The PDK used here is IHP SG13G2 with a modified .lib file: the timing, capacitance and power values were changed, while the .lef, .gds and wire RC files are unchanged. All results below are for the modified .lib, and differ from what the original PDK gives.

`src/rtl/sipo_deser.sv`:
```
// sipo_deser: serial-in/parallel-out deserializer feeding a PIPO register.
// Serial bits arrive under a valid/ready handshake and are packed into a
// WIDTH-bit word. The finished word sits in a separate output register with
// its own valid/ready handshake, so the shifter can collect the next word's
// bits while the current word waits to be taken.
//
//   state | meaning
//   IDLE  | no partial word held, bit_cnt == 0
//   SHIFT | collecting bits of a partial word
//   STALL | WIDTH-1 bits held, output full, final bit refused until drain
module sipo_deser #(
  parameter int WIDTH     = 4,
  parameter bit MSB_FIRST = 1'b1,
  localparam int CW       = $clog2(WIDTH)
) (
  input  logic             clk_i,
  input  logic             rst_ni,
  input  logic             clr_i,
  input  logic             si_i,
  input  logic             si_valid_i,
  output logic             si_ready_o,
  output logic [WIDTH-1:0] po_o,
  output logic             po_valid_o,
  input  logic             po_ready_i,
  output logic [CW-1:0]    bit_cnt_o,
  output logic             busy_o
);

  typedef enum logic [1:0] {
    IDLE  = 2'd0,
    SHIFT = 2'd1,
    STALL = 2'd2
  } state_t;

  localparam logic [CW-1:0] LAST = CW'(WIDTH - 1);

  state_t           state_q;
  logic [WIDTH-1:0] sr_q;
  logic [WIDTH-1:0] sr_d;
  logic [WIDTH-1:0] po_q;
  logic             po_valid_q;
  logic [CW-1:0]    bit_cnt_q;

  logic last_bit;
  logic out_blocked;
  logic acc;
  logic drain;
  logic complete;

  assign last_bit    = (bit_cnt_q == LAST);
  // The final bit may only enter when the output register can take the word.
  assign out_blocked = last_bit & po_valid_q & ~po_ready_i;
  assign si_ready_o  = (state_q != STALL) & ~out_blocked;
  assign acc         = si_valid_i & si_ready_o;
  assign drain       = po_valid_q & po_ready_i;
  assign complete    = acc & last_bit;

  // Shift register contents after accepting the current serial bit.
  always_comb begin
    sr_d = sr_q;
    if (MSB_FIRST) sr_d = {sr_q[WIDTH-2:0], si_i};
    else           sr_d = {si_i, sr_q[WIDTH-1:1]};
  end

  // Shifter, output word register and sequencing FSM.
  always_ff @(posedge clk_i or negedge rst_ni) begin
    if (!rst_ni) begin
      state_q    <= IDLE;
      sr_q       <= '0;
      po_q       <= '0;
      po_valid_q <= 1'b0;
      bit_cnt_q  <= '0;
    end else if (clr_i) begin
      // po keeps its last word; only the valid flag and partial word go.
      state_q    <= IDLE;
      sr_q       <= '0;
      po_valid_q <= 1'b0;
      bit_cnt_q  <= '0;
    end else begin
      if (acc) begin
        sr_q      <= sr_d;
        bit_cnt_q <= complete ? '0 : bit_cnt_q + 1'b1;
      end

      // A load in the same cycle as a drain keeps po_valid high.
      if (complete) begin
        po_q       <= sr_d;
        po_valid_q <= 1'b1;
      end else if (drain) begin
        po_valid_q <= 1'b0;
      end

      case (state_q)
        IDLE: begin
          if (acc) state_q <= SHIFT;
        end
        SHIFT: begin
          if (complete)                     state_q <= IDLE;
          else if (out_blocked & si_valid_i) state_q <= STALL;
        end
        STALL: begin
          if (drain) state_q <= SHIFT;
        end
        default: state_q <= IDLE;
      endcase
    end
  end

  assign po_o       = po_q;
  assign po_valid_o = po_valid_q;
  assign bit_cnt_o  = bit_cnt_q;
  assign busy_o     = (state_q != IDLE);

endmodule

```
`config.mk`:
```
export PLATFORM = ihp-sg13g2
export DESIGN_NAME = sipo_deser
export DESIGN_NICKNAME = d
export VERILOG_FILES = /design/src/rtl/sipo_deser.sv
export SDC_FILE = /design/constraint.sdc
export NUM_CORES = 1
export LEC_CHECK = 0
export BUFFER_PORTS_ARGS = -buffer_cell sg13g2_buf_2
export CORE_AREA = 20 20 83 86
export CTS_CLUSTER_DIAMETER = 60
export CTS_CLUSTER_SIZE = 7
export DETAILED_ROUTE_END_ITERATION = 10
export DIE_AREA = 0 0 103 106
export LIB_FILES = /design/modified/sg13g2_stdcell_typ_1p20V_25C.lib
export PLACE_DENSITY = 0.42
export RECOVER_POWER = 25
export SLEW_MARGIN = 20
export SYNTH_ARGS = -nofsm -noshare
export SYNTH_HDL_FRONTEND = slang
export SYNTH_SLANG_ARGS = --single-unit
export TNS_END_PERCENT = 5
```
`constraint.sdc`:
```
create_clock -name clk_i -period 1 [get_ports clk_i]
set_clock_uncertainty 0.2 [all_clocks]
set_input_delay 0.05 -clock clk_i [delete_from_list [all_inputs] [get_ports clk_i]]
set_output_delay 0.05 -clock clk_i [all_outputs]
set_load 0.01 [all_outputs]
```
`ihp-sg13g2_excerpts/config.mk`:
```
# Excerpt of ihp-sg13g2/config.mk
# The design's config.mk overrides what is set with ?=.
export DONT_USE_CELLS += \
sg13g2_lgcp_1 \
sg13g2_sighold \
sg13g2_slgcp_1 \
sg13g2_dfrbp_2
export MIN_ROUTING_LAYER    ?= Metal2
export MAX_ROUTING_LAYER    ?= Metal5
```
`ihp-sg13g2_excerpts/tech.lef`:
```
# Excerpt of ihp-sg13g2/lef/sg13g2_tech.lef
LAYER Metal2
  TYPE ROUTING ;
  DIRECTION VERTICAL ;
  PITCH 0.48 ;
  WIDTH 0.20 ;
END Metal2
LAYER Metal3
  TYPE ROUTING ;
  DIRECTION HORIZONTAL ;
  PITCH 0.42 ;
  WIDTH 0.20 ;
END Metal3
LAYER Metal4
  TYPE ROUTING ;
  DIRECTION VERTICAL ;
  PITCH 0.48 ;
  WIDTH 0.20 ;
END Metal4
LAYER Metal5
  TYPE ROUTING ;
  DIRECTION HORIZONTAL ;
  PITCH 0.42 ;
  WIDTH 0.20 ;
END Metal5
# Excerpt of ihp-sg13g2/lef/sg13g2_stdcell.lef
SITE CoreSite
  CLASS CORE ;
  SIZE 0.48 BY 3.78 ;
END CoreSite
```
`ihp-sg13g2_excerpts/setRC.tcl`:
```
# Excerpt of ihp-sg13g2/setRC.tcl
# kohm/um and pF/um, for estimates until the routed wires are extracted.
set_layer_rc -layer Metal2 -resistance 2.53519E-03 -capacitance 1.69121E-04
set_layer_rc -layer Metal3 -resistance 1.54329E-03 -capacitance 1.82832E-04
set_layer_rc -layer Metal4 -resistance 6.31424E-04 -capacitance 1.66454E-04
set_layer_rc -layer Metal5 -resistance 6.84051E-04 -capacitance 8.57431E-05
set_wire_rc -signal -resistance 2.07259E-03 -capacitance 1.73072E-04
set_wire_rc -clock -resistance 2.48603E-03 -capacitance 1.44812E-04
```
`ihp-sg13g2_excerpts/modified/cells.lib`:
```
/* modified .lib (not the original values) */
/* Excerpt of the modified library that the flow read. Cells: for some kinds of gate, the type with
   the most instances after synthesis (run 1). Some cells of the worst setup path after synthesis
   (run 1) are included. Delay tables are given for some arcs of that path, cut to the rows and
   columns near its slews and loads. Where several tables fit an arc's edges, the slowest sets its
   delay; tables that set no delay on this path are left out. Further tables are examples, with
   their first few index points only. Everything else is left out. */
/* /design/modified/sg13g2_stdcell_typ_1p20V_25C.lib (modified) */
library (sg13g2_stdcell_typ_1p20V_25C) {
  delay_model : table_lookup;
  capacitive_load_unit (1,pf);
  leakage_power_unit : "1pW";
  time_unit : "1ns";
  voltage_unit : "1V";
  input_threshold_pct_fall : 50;
  input_threshold_pct_rise : 50;
  nom_voltage : 1.2;
  output_threshold_pct_fall : 50;
  output_threshold_pct_rise : 50;
  slew_lower_threshold_pct_fall : 20;
  slew_lower_threshold_pct_rise : 20;
  slew_upper_threshold_pct_fall : 80;
  slew_upper_threshold_pct_rise : 80;
  power_lut_template (POWER_7x7ds1) {
    variable_1 : input_transition_time;
    variable_2 : total_output_net_capacitance;
  }
  lu_table_template (TIMING_DELAY_7x7ds1) {
    variable_1 : input_net_transition;
    variable_2 : total_output_net_capacitance;
  }
  power_lut_template (passive_POWER_7x1ds1) {
    variable_1 : input_transition_time;
  }
  cell (sg13g2_a21oi_1) {
    area : 9.072;
    cell_leakage_power : 170.571;
    pin (Y) {
      direction : "output";
      function : "!((A1*A2)+B1)";
      max_capacitance : 0.3;
      timing () {
        related_pin : "A1";
        timing_sense : negative_unate;
        timing_type : combinational;
        cell_rise (TIMING_DELAY_7x7ds1) {
          index_1 ("0.0186, 0.0966");
          index_2 ("0.001, 0.0234");
          values ( \
            "0.0347135, 0.13224", \
            "0.0537594, 0.15626" \
          );
        }
      }
      internal_power () {
        related_pin : "B1";
        rise_power (POWER_7x7ds1) {
          index_1 ("0.0186, 0.0966, 0.174");
          index_2 ("0.001, 0.0234, 0.039");
          values ( \
            "0.00209454, 0.00251245, 0.00247389", \
            "0.00203902, 0.00228001, 0.00232487", \
            "0.00218285, 0.00220851, 0.00226409" \
          );
        }
      }
    }
    pin (A1) {
      direction : "input";
      capacitance : 0.00253169;
    }
    pin (A2) {
      direction : "input";
      capacitance : 0.00256157;
    }
    pin (B1) {
      direction : "input";
      capacitance : 0.00241776;
    }
  }
  cell (sg13g2_and4_1) {
    area : 14.5152;
    cell_leakage_power : 129.123;
    pin (X) {
      direction : "output";
      function : "(A*B*C*D)";
      max_capacitance : 0.3;
      timing () {
        related_pin : "D";
        timing_sense : positive_unate;
        timing_type : combinational;
        cell_rise (TIMING_DELAY_7x7ds1) {
          index_1 ("0.0186, 0.0966, 0.174");
          index_2 ("0.001, 0.0234, 0.039");
          values ( \
            "0.101958, 0.162436, 0.195671", \
            "0.122362, 0.183119, 0.216261", \
            "0.137347, 0.198868, 0.232002" \
          );
        }
      }
    }
    pin (A) {
      direction : "input";
      capacitance : 0.00265414;
    }
    pin (B) {
      direction : "input";
      capacitance : 0.00279528;
    }
    pin (C) {
      direction : "input";
      capacitance : 0.00279013;
    }
    pin (D) {
      direction : "input";
      capacitance : 0.00279905;
    }
  }
  cell (sg13g2_buf_2) {
    area : 9.072;
    cell_leakage_power : 172.468;
    pin (X) {
      direction : "output";
      function : "A";
      max_capacitance : 0.6;
      timing () {
        related_pin : "A";
        timing_sense : positive_unate;
        timing_type : combinational;
        cell_rise (TIMING_DELAY_7x7ds1) {
          index_1 ("0.0186, 0.0966, 0.174");
          index_2 ("0.001, 0.0468");
          values ( \
            "0.0414905, 0.0933895", \
            "0.0691962, 0.121895", \
            "0.0871224, 0.140917" \
          );
        }
      }
    }
    pin (A) {
      direction : "input";
      capacitance : 0.00233114;
    }
  }
  cell (sg13g2_dfrbpq_1) {
    area : 48.9888;
    cell_leakage_power : 561.568;
    pin (Q) {
      direction : "output";
      function : "IQ";
      max_capacitance : 0.3;
      timing () {
        related_pin : "CLK";
        timing_sense : non_unate;
        timing_type : rising_edge;
        cell_fall (TIMING_DELAY_7x7ds1) {
          index_1 ("0.0186, 0.0966, 0.174");
          index_2 ("0.001, 0.0234");
          values ( \
            "0.101828, 0.138018", \
            "0.12665, 0.162923", \
            "0.143337, 0.179591" \
          );
        }
      }
    }
    pin (CLK) {
      direction : "input";
      capacitance : 0.00271429;
      internal_power () {
        rise_power (passive_POWER_7x1ds1) {
          index_1 ("0.0186, 0.0966");
          values ( \
            "0.00883744, 0.0085284" \
          );
        }
      }
    }
    pin (D) {
      direction : "input";
      capacitance : 0.00139123;
    }
    pin (RESET_B) {
      direction : "input";
      capacitance : 0.00498493;
    }
    ff (IQ,IQN) {
      clear : "RESET_B'";
      clocked_on : "CLK";
      next_state : "D";
    }
  }
  cell (sg13g2_inv_1) {
    area : 5.4432;
    cell_leakage_power : 69.9336;
    pin (Y) {
      direction : "output";
      function : "!(A)";
      max_capacitance : 0.3;
      timing () {
        related_pin : "A";
        timing_sense : negative_unate;
        timing_type : combinational;
        cell_rise (TIMING_DELAY_7x7ds1) {
          index_1 ("0.0186, 0.0966, 0.174");
          index_2 ("0.001, 0.0234");
          values ( \
            "0.0143953, 0.0594278", \
            "0.0278834, 0.0891653", \
            "0.0346215, 0.112721" \
          );
        }
      }
    }
    pin (A) {
      direction : "input";
      capacitance : 0.00206456;
    }
  }
  cell (sg13g2_mux2_1) {
    area : 18.144;
    cell_leakage_power : 298.07;
    pin (X) {
      direction : "output";
      function : "(!S*A0)+(S*A1)";
      max_capacitance : 0.3;
      timing () {
        related_pin : "S";
        timing_sense : negative_unate;
        timing_type : combinational;
        when : "(A0 * !A1)";
        cell_fall (TIMING_DELAY_7x7ds1) {
          index_1 ("0.0186, 0.0966, 0.174");
          index_2 ("0.001, 0.0234, 0.039");
          values ( \
            "0.0914806, 0.135091, 0.158935", \
            "0.113515, 0.157078, 0.181002", \
            "0.127556, 0.171041, 0.195064" \
          );
        }
      }
      internal_power () {
        related_pin : "S";
        rise_power (POWER_7x7ds1) {
          index_1 ("0.0186, 0.0966");
          index_2 ("0.001, 0.0234");
          values ( \
            "0.00934907, 0.00974109", \
            "0.00925499, 0.00962713" \
          );
        }
      }
    }
    pin (A0) {
      direction : "input";
      capacitance : 0.00286397;
    }
    pin (A1) {
      direction : "input";
      capacitance : 0.00297115;
    }
    pin (S) {
      direction : "input";
      capacitance : 0.00520182;
    }
  }
  cell (sg13g2_nand2_1) {
    area : 7.2576;
    cell_leakage_power : 76.3709;
    pin (Y) {
      direction : "output";
      function : "!(A*B)";
      max_capacitance : 0.3;
      timing () {
        related_pin : "A";
        timing_sense : negative_unate;
        timing_type : combinational;
        cell_rise (TIMING_DELAY_7x7ds1) {
          index_1 ("0.0186, 0.0966");
          index_2 ("0.001, 0.0234");
          values ( \
            "0.025217, 0.0964149", \
            "0.0485132, 0.143759" \
          );
        }
      }
    }
    pin (A) {
      direction : "input";
      capacitance : 0.00219331;
    }
    pin (B) {
      direction : "input";
      capacitance : 0.00226337;
    }
  }
  cell (sg13g2_nor2_1) {
    area : 7.2576;
    cell_leakage_power : 82.9235;
    pin (Y) {
      direction : "output";
      function : "!(A+B)";
      max_capacitance : 0.3;
      timing () {
        related_pin : "B";
        timing_sense : negative_unate;
        timing_type : combinational;
        cell_rise (TIMING_DELAY_7x7ds1) {
          index_1 ("0.0186, 0.0966");
          index_2 ("0.001, 0.0234, 0.039");
          values ( \
            "0.0311905, 0.147738, 0.22702", \
            "0.0513201, 0.178805, 0.258175" \
          );
        }
      }
    }
    pin (A) {
      direction : "input";
      capacitance : 0.0022501;
    }
    pin (B) {
      direction : "input";
      capacitance : 0.0021601;
    }
  }
  cell (sg13g2_nor2b_2) {
    area : 12.7008;
    pin (Y) {
      direction : "output";
      function : "!(A+!B_N)";
      max_capacitance : 0.6;
      timing () {
        related_pin : "B_N";
        timing_sense : positive_unate;
        timing_type : combinational;
        cell_fall (TIMING_DELAY_7x7ds1) {
          index_1 ("0.0186, 0.0966, 0.174");
          index_2 ("0.001, 0.0468");
          values ( \
            "0.0616436, 0.114204", \
            "0.0940192, 0.147503", \
            "0.115704, 0.170416" \
          );
        }
      }
    }
    pin (A) {
      direction : "input";
      capacitance : 0.00419702;
    }
    pin (B_N) {
      direction : "input";
      capacitance : 0.00198355;
    }
  }
  cell (sg13g2_o21ai_1) {
    area : 9.072;
    cell_leakage_power : 115.242;
    pin (Y) {
      direction : "output";
      function : "!((A1+A2)*B1)";
      max_capacitance : 0.3;
      timing () {
        related_pin : "A1";
        timing_sense : negative_unate;
        timing_type : combinational;
        cell_rise (TIMING_DELAY_7x7ds1) {
          index_1 ("0.0186, 0.0966, 0.174");
          index_2 ("0.001, 0.0234");
          values ( \
            "0.0441154, 0.147594", \
            "0.0629299, 0.168981", \
            "0.0751634, 0.187285" \
          );
        }
      }
    }
    pin (A1) {
      direction : "input";
      capacitance : 0.00276467;
    }
    pin (A2) {
      direction : "input";
      capacitance : 0.00273929;
    }
    pin (B1) {
      direction : "input";
      capacitance : 0.0026319;
    }
  }
  cell (sg13g2_xnor2_1) {
    area : 14.5152;
    cell_leakage_power : 260.988;
    pin (Y) {
      direction : "output";
      function : "!(A^B)";
      max_capacitance : 0.3;
      timing () {
        related_pin : "A";
        timing_sense : non_unate;
        timing_type : combinational;
        cell_rise (TIMING_DELAY_7x7ds1) {
          index_1 ("0.0186, 0.0966");
          index_2 ("0.001, 0.0234, 0.039");
          values ( \
            "0.0582038, 0.199464, 0.295691", \
            "0.0876734, 0.233884, 0.330501" \
          );
        }
      }
    }
    pin (A) {
      direction : "input";
      capacitance : 0.00556557;
    }
    pin (B) {
      direction : "input";
      capacitance : 0.00503743;
    }
  }
}
```
Results with the modified .lib:
* The excerpt's cells in the synthesized netlist (run 1)
Instances and area:
- dfrbpq_1 | number 12, area 587.9 um^2
- a21oi_1 | number 8, area 72.6 um^2
- nand2_1 | number 7, area 50.8 um^2
- nor2_1 | number 6, area 43.5 um^2
- mux2_1 | number 4, area 72.6 um^2
- inv_1 | number 4, area 21.8 um^2
- buf_2 | number 2, area 18.1 um^2
- and4_1 | number 1, area 14.5 um^2
- xnor2_1 | number 1, area 14.5 um^2
- nor2b_2 | number 1, area 12.7 um^2
- o21ai_1 | number 1, area 9.1 um^2
- other types (8) | number 12, area 123.4 um^2
- total | number 59, area 1041.5 um^2

* Worst setup path after synthesis (run 1), arc by arc
Ideal clock, no wire load.
Launch: kind register -> register, clock arrival at the launching flip-flop 0.0000 ns
Arc by arc:
- dfrbpq_1 | timing arc CLK -> Q, transitions rise -> fall, input transition 0.0000 ns, fanout 3, output load 0.0141 pF, cell delay 0.1171 ns
- nor2b_2 | timing arc B_N -> Y, transitions fall -> fall, input transition 0.0344 ns, fanout 6, output load 0.0142 pF, cell delay 0.0834 ns
- nor2_1 | timing arc B -> Y, transitions fall -> rise, input transition 0.0351 ns, fanout 1, output load 0.0029 pF, cell delay 0.0453 ns
- and4_1 | timing arc D -> X, transitions rise -> rise, input transition 0.0401 ns, fanout 4, output load 0.0210 pF, cell delay 0.1616 ns
- mux2_1 | timing arc S -> X, transitions rise -> fall, input transition 0.0784 ns, fanout 1, output load 0.0014 pF, cell delay 0.1092 ns
End of the path: arrival 0.5166 ns, data required time 0.7222 ns, setup slack 0.2056 ns

Results with the modified .lib:
==> results of run 1 <==
==> metal layers <==
metal | GRT usage | vias up | share of wire
Metal1 | - | 268 | -
Metal2 | 0.0713 | 234 | 0.56
Metal3 | 0.0458 | 7 | 0.42
Metal4 | 0 | 0 | 0.016
Metal5 | 0 | - | 0
==> worst max-delay path: stages (launching register included) <==
cell           delay, ps
dfrbpq_1             130
nor2b_2              110
nand4_1              130
a21oi_1               60
dlygate4sd3_1        260
==> cell usage after synthesis (all sizes together) (2+ instances only) <==
master	instances	area, sq um
buf	2	18.1
mux2	4	72.6
nor2	6	43.5
nand2	7	50.8
inv	4	21.8
dfrbpq	12	588
nand2b	5	45.4
a21oi	8	72.6
==> registers in the layout, summed over array words and instances, names as in the netlist <==
register	count
state_q	2
sr_q	3
po_valid_o	1
po_o	4
bit_cnt_o	2
==> timing repair <==
item	in CTS	in global routing
endpoints found under the hold margin	16	0
gates resized for setup	0	2
setup buffers	0	1
endpoints found under the setup margin	0	2
hold buffers	10	0
==> cell families (layout without fill, tap and decap cells) <==
family,count (synthesis),in the layout,synth area share
compound gates,11,11,0.105
xor+xnor,1,1,0.0139
buf+inv,6,35,0.0383
flops,12,12,0.564
mux,4,4,0.0697
simple gates,25,25,0.209
==> stage by stage <==
stage               instance area, sq um   util
floorplan                           1040      -
global placement                    1170  0.311
global route                        1360  0.361
detailed placement                  1170  0.311
finish                              1360  0.361
CTS                                 1360  0.361
==> power by group through the flow <==
stage	combinational (mW)	sequential, mW	clock (mW)
after global placement	0.0735	0.562	0
final	0.0853	0.556	0.158
after global routing	0.0951	0.556	0.194
after detailed placement	0.0720	0.562	0
after CTS	0.0880	0.554	0.167
after floorplan	0.0323	0.564	0
==> cell type report <==
cell class                      instances  area (sq um)  area share
Sequential cell                        12           590       0.433
Multi-Input combinational cell         41           414       0.304
Timing Repair Buffer                   28           308       0.227
Clock buffer                            3          27.2      0.0200
Inverter                                4          21.8      0.0160
==> path summary, 6_finish.rpt <==
path | from | end | slack, ps | cells past startpoint
setup / recovery | po_valid_o | state_q[1] | 40 | 4
hold / removal | po_o[2] | po_o[2] | 4 | 1
setup reg to reg | po_valid_o | state_q[1] | 40 | 4
hold reg to reg | po_o[2] | po_o[2] | 4 | 1
max in group asynchronous | rst_ni | state_q[0] | 230 | 3
min in group asynchronous | rst_ni | po_valid_o | 160 | 2
==> impl_metrics.tcl, run 1 <==
set metrics [dict create \
    status "complete, no violations" \
    diodes 0 \
    end_kind "flip-flop" \
    internal-power_uw 652 \
    wire_per_inst_um 23.1 \
    sw_frac_of_total 0.183 \
    vias 509 \
    wl_um 2030 \
    grt_start_max_net_pins 9 \
    die_h_um 106 \
    cts.sinks 12 \
    irDropWorstVdd_mv 3.25 \
    p_seq_frac 0.696 \
    drc 0 \
    tap_cells 0 \
    die_area_sq_um 10900 \
    setup_tns_ps 0 \
    area_growth_pct 30.7 \
    die_x_um 103 \
    grt_pass1_vias 535 \
    synth_ff_type "dfrbpq_1" \
    ant_nets 0 \
    metal3_length_um 858 \
    drt_iter0_drc 23 \
    final_cell_mix "buf_2, dfrbpq_1, dlygate4sd3_1, buf_1, a21oi_1" \
    syn_avg_cell_area_sq_um 17.7 \
    final_common_cell "buf_2" \
    cts-root-buf "buf_2" \
    p_leak_nw 201 \
    ys_seq_area_frac 0.564 \
    hold_viol 0 \
    holdWs_ps 4.05 \
    cts_max_level 1 \
    drt-vias-per-instance 5.78 \
    min_path_type "reg -> reg" \
    cts_buffer_depth 2 \
    cts_tree "built" \
    finalMaxSlewViolations 0 \
    dp_hpwl_um 1390 \
    wl_metal4_um 33 \
    fin_crit_sh 0.960 \
    power_per_cell_area_nw_per_um2 587 \
    slew_headroom 0.927 \
    clock_latency_ps 120 \
    fmax_ghz 1.04 \
    worstPathRequired_ps 850 \
    wl_metal2_um 1140 \
    ys_warn_count 1 \
    coreArea_sq_um 3770 \
    grtUsageTotal 0.0283 \
    routabilityCongestion 0.488 \
    path_clk_slew_ps 50 \
    grt_pass1_wl_um 3230 \
    worst_pin_slew_ps 182 \
    drv_fanout 0 \
    synth.net_count 65 \
    setup_viol 0 \
    power_frac_clock 0.198 \
    n_fill_cell 247 \
    fin_ws_ps 40.1 \
    ys_types 19 \
    syn_inst 59 \
    cts_inserted_buffers 3 \
    drt_first_pass_iters 4 \
    post-place-cells 74 \
    portBuffers 14 \
    start_util 0.276 \
    fin_crit_ps 960 \
    grt_overflow 0 \
    critPathArrivalTime_ps 810 \
    syn_area_sq_um 1040 \
    ios 15 \
    pre_cts_slack_ps 82.5 \
    crit_fanout 4 \
    p_comb_frac 0.107 \
    drv_cap 0 \
    layout.cells.non_filler 88 \
    setup.worst_path.class "reg -> reg" \
    drive_gt1_frac 0.159 \
    final_nets 96 \
    p_sw_uw 146 \
    ys_ff_latch 12 \
    num_rows 16 \
    power_uw 799 \
    startpoint_type "flip-flop" \
    antenna_found_initial 0 \
]
No activity file was read; power rests on OpenSTA's default activity.
==> run 2, diff against run 1 <==
- CORE_AREA: 20 20 83 86 -> 18 18 81 84
- DIE_AREA: 0 0 103 106 -> 0 0 99 102
- SLEW_MARGIN: 20 -> 30
Results with the modified .lib:
==> run 2 against run 1 <==
Combinational power fell by 1%. Non-clock buffer count is 1 lower. Sequential cell count unchanged. Die area fell by 7.5%. Count of clock-buffer cells in the layout is the same. Maximum frequency grew 2.6%. Cell count decreased by 1.1%. Critical path type is now in -> reg. Setup slack improved by 24 ps.
==> impl_metrics.tcl, run 2 (synthesis gave the netlist of run 1 again) <==
set metrics [dict create \
    status "complete, no violations" \
    crit_slowest_cell "dlygate4sd3_1" \
    cts_inserted_buffers 3 \
    end_kind "flip-flop" \
    n_fill_cell 282 \
    die_x_um 99 \
    die_h_um 102 \
    fin_crit_ps 936 \
    grtUsageTotal 0.0297 \
    crit_fanout 8 \
    tap_cells 0 \
    setup_viol 0 \
    irDropWorstVdd_mv 2.64 \
    num_rows 17 \
    fin_crit_sh 0.936 \
    slew_headroom 0.955 \
    cp_common_cell "buf_2" \
    grt_pass1_wl_um 3210 \
    min_path_type "reg -> reg" \
    cts_tree "built" \
    antenna_found_initial 0 \
    drt-vias-per-instance 5.59 \
    post-place-cells 75 \
    routabilityCongestion 0.459 \
    path_clk_slew_ps 50 \
    diodes 0 \
    rsz0062_at_grt "false" \
    ff_latch_area_sq_um 588 \
    ant_nets 0 \
    final_nets 95 \
    startpoint_type "input port" \
    worstPathRequired_ps 840 \
    clock_latency_ps 120 \
    drv_cap 0 \
    cts.sinks 12 \
    drt_iter0_drc 31 \
    critPathArrivalTime_ps 780 \
    setup_tns_ps 0 \
    cts_buffer_depth 2 \
    power_per_cell_area_nw_per_um2 602 \
    final_util 0.329 \
    multi_input_area_sq_um 417 \
    final_common_cell "buf_2" \
    drt_first_pass_iters 4 \
    fin_ws_ps 64.3 \
    dp_hpwl_um 1450 \
    crit_chain "dlygate4sd3_1 -> buf_2 -> nor2b_2 -> a221oi_1 -> buf_2 -> nand3_1 -> a21oi_1" \
    pre_cts_slack_ps 106 \
    drv_fanout 0 \
    grt_pass1_vias 514 \
    drive_gt1_frac 0.172 \
    vias 486 \
    cts_max_level 1 \
    slowest_delay_ps 270 \
    coreArea_sq_um 4010 \
    final_cell_mix "buf_2, dfrbpq_1, buf_1, a21oi_1, nand2_1" \
    ios 15 \
    cts-root-buf "buf_2" \
    fmax_ghz 1.07 \
    grt_overflow 0 \
    area_growth_pct 26.8 \
    cp_top_family "buffers and inverters" \
    drc 0 \
    hold_viol 0 \
    worst_pin_slew_ps 112 \
    crit_buf_inv 3 \
    layout.cells.non_filler 87 \
    wl_um 2040 \
    p_leak_nw 220 \
    power_uw 796 \
    start_util 0.260 \
    largest_reg_flops 4 \
    grt_start_max_net_pins 9 \
    portBuffers 14 \
    setup.worst_path.class "in -> reg" \
    wire_per_inst_um 23.4 \
    finalMaxSlewViolations 0 \
    die_area_sq_um 10100 \
]
run 2: changes by cell type in the layout (fill, tap and decap cells not counted):
cell           change
nor2_1             -1
dfrbpq_1           +1
dfrbpq_2           -1
buf_1              +2
dlygate4sd3_1      -4
buf_2              +1
nor2_2             +1
run 2: power by group:
group          switching, mW  internal, mW  total, mW
Sequential            0.0119         0.543      0.555
Combinational         0.0382        0.0459     0.0841
Clock                 0.0954        0.0609      0.157
run 2: metal layers:
| metal | vias up | routed length, um | GRT usage |
|---|---|---|---|
| Metal2 | 215 | 1200 | 0.0813 |
| Metal4 | 0 | 34 | 0 |
| Metal1 | 263 | - | - |
| Metal3 | 8 | 805 | 0.0416 |
| Metal5 | - | 0 | 0 |
run 2: worst register-to-register path: cells and delay by family (launching register included):
kind            cells  stage delay [ps]
simple gates        2              170
flops               1              150
compound gates      2              170
buf+inv             1              100
run 2: path summary, 6_finish.rpt:
| check | cells past startpoint | slack, ps | startpoint | end |
|---|---|---|---|---|
| max | 7 | 60 | po_ready_i | bit_cnt_o[1] |
| min | 1 | 5 | po_o[3] | po_o[3] |
| max reg2reg | 5 | 140 | bit_cnt_o[0] | bit_cnt_o[1] |
| min reg2reg | 1 | 5 | po_o[3] | po_o[3] |
| max in group asynchronous | 3 | 300 | rst_ni | po_o[0] |
| min in group asynchronous | 2 | 180 | rst_ni | bit_cnt_o[1] |
run 2: timing repair:
item	in CTS	in global routing
resized for setup	0	3
setup buffers	0	3
setup endpoints to repair	0	6
hold endpoints to repair	24	0
hold buffers	6	0
run 2: stage by stage:
| stage | instance area (sq um) | hold WS, ps |
|---|---|---|
| 3_5_place_dp | 1180 | -13.6 |
| 3_3_place_gp | 1180 | -15.6 |
| 2_1_floorplan | 1040 | -86.0 |
| 6_report | 1320 | 4.98 |
| 4_1_cts | 1300 | 9.80 |
| 5_1_grt | 1320 | 14.3 |
run 2: cell type report:
class / count / share of cell area
inverter: 4 / 0.0165
timing repair buffer: 27 / 0.202
sequential: 12 / 0.445
multi-input combinational: 41 / 0.316
clock buffer: 3 / 0.0206
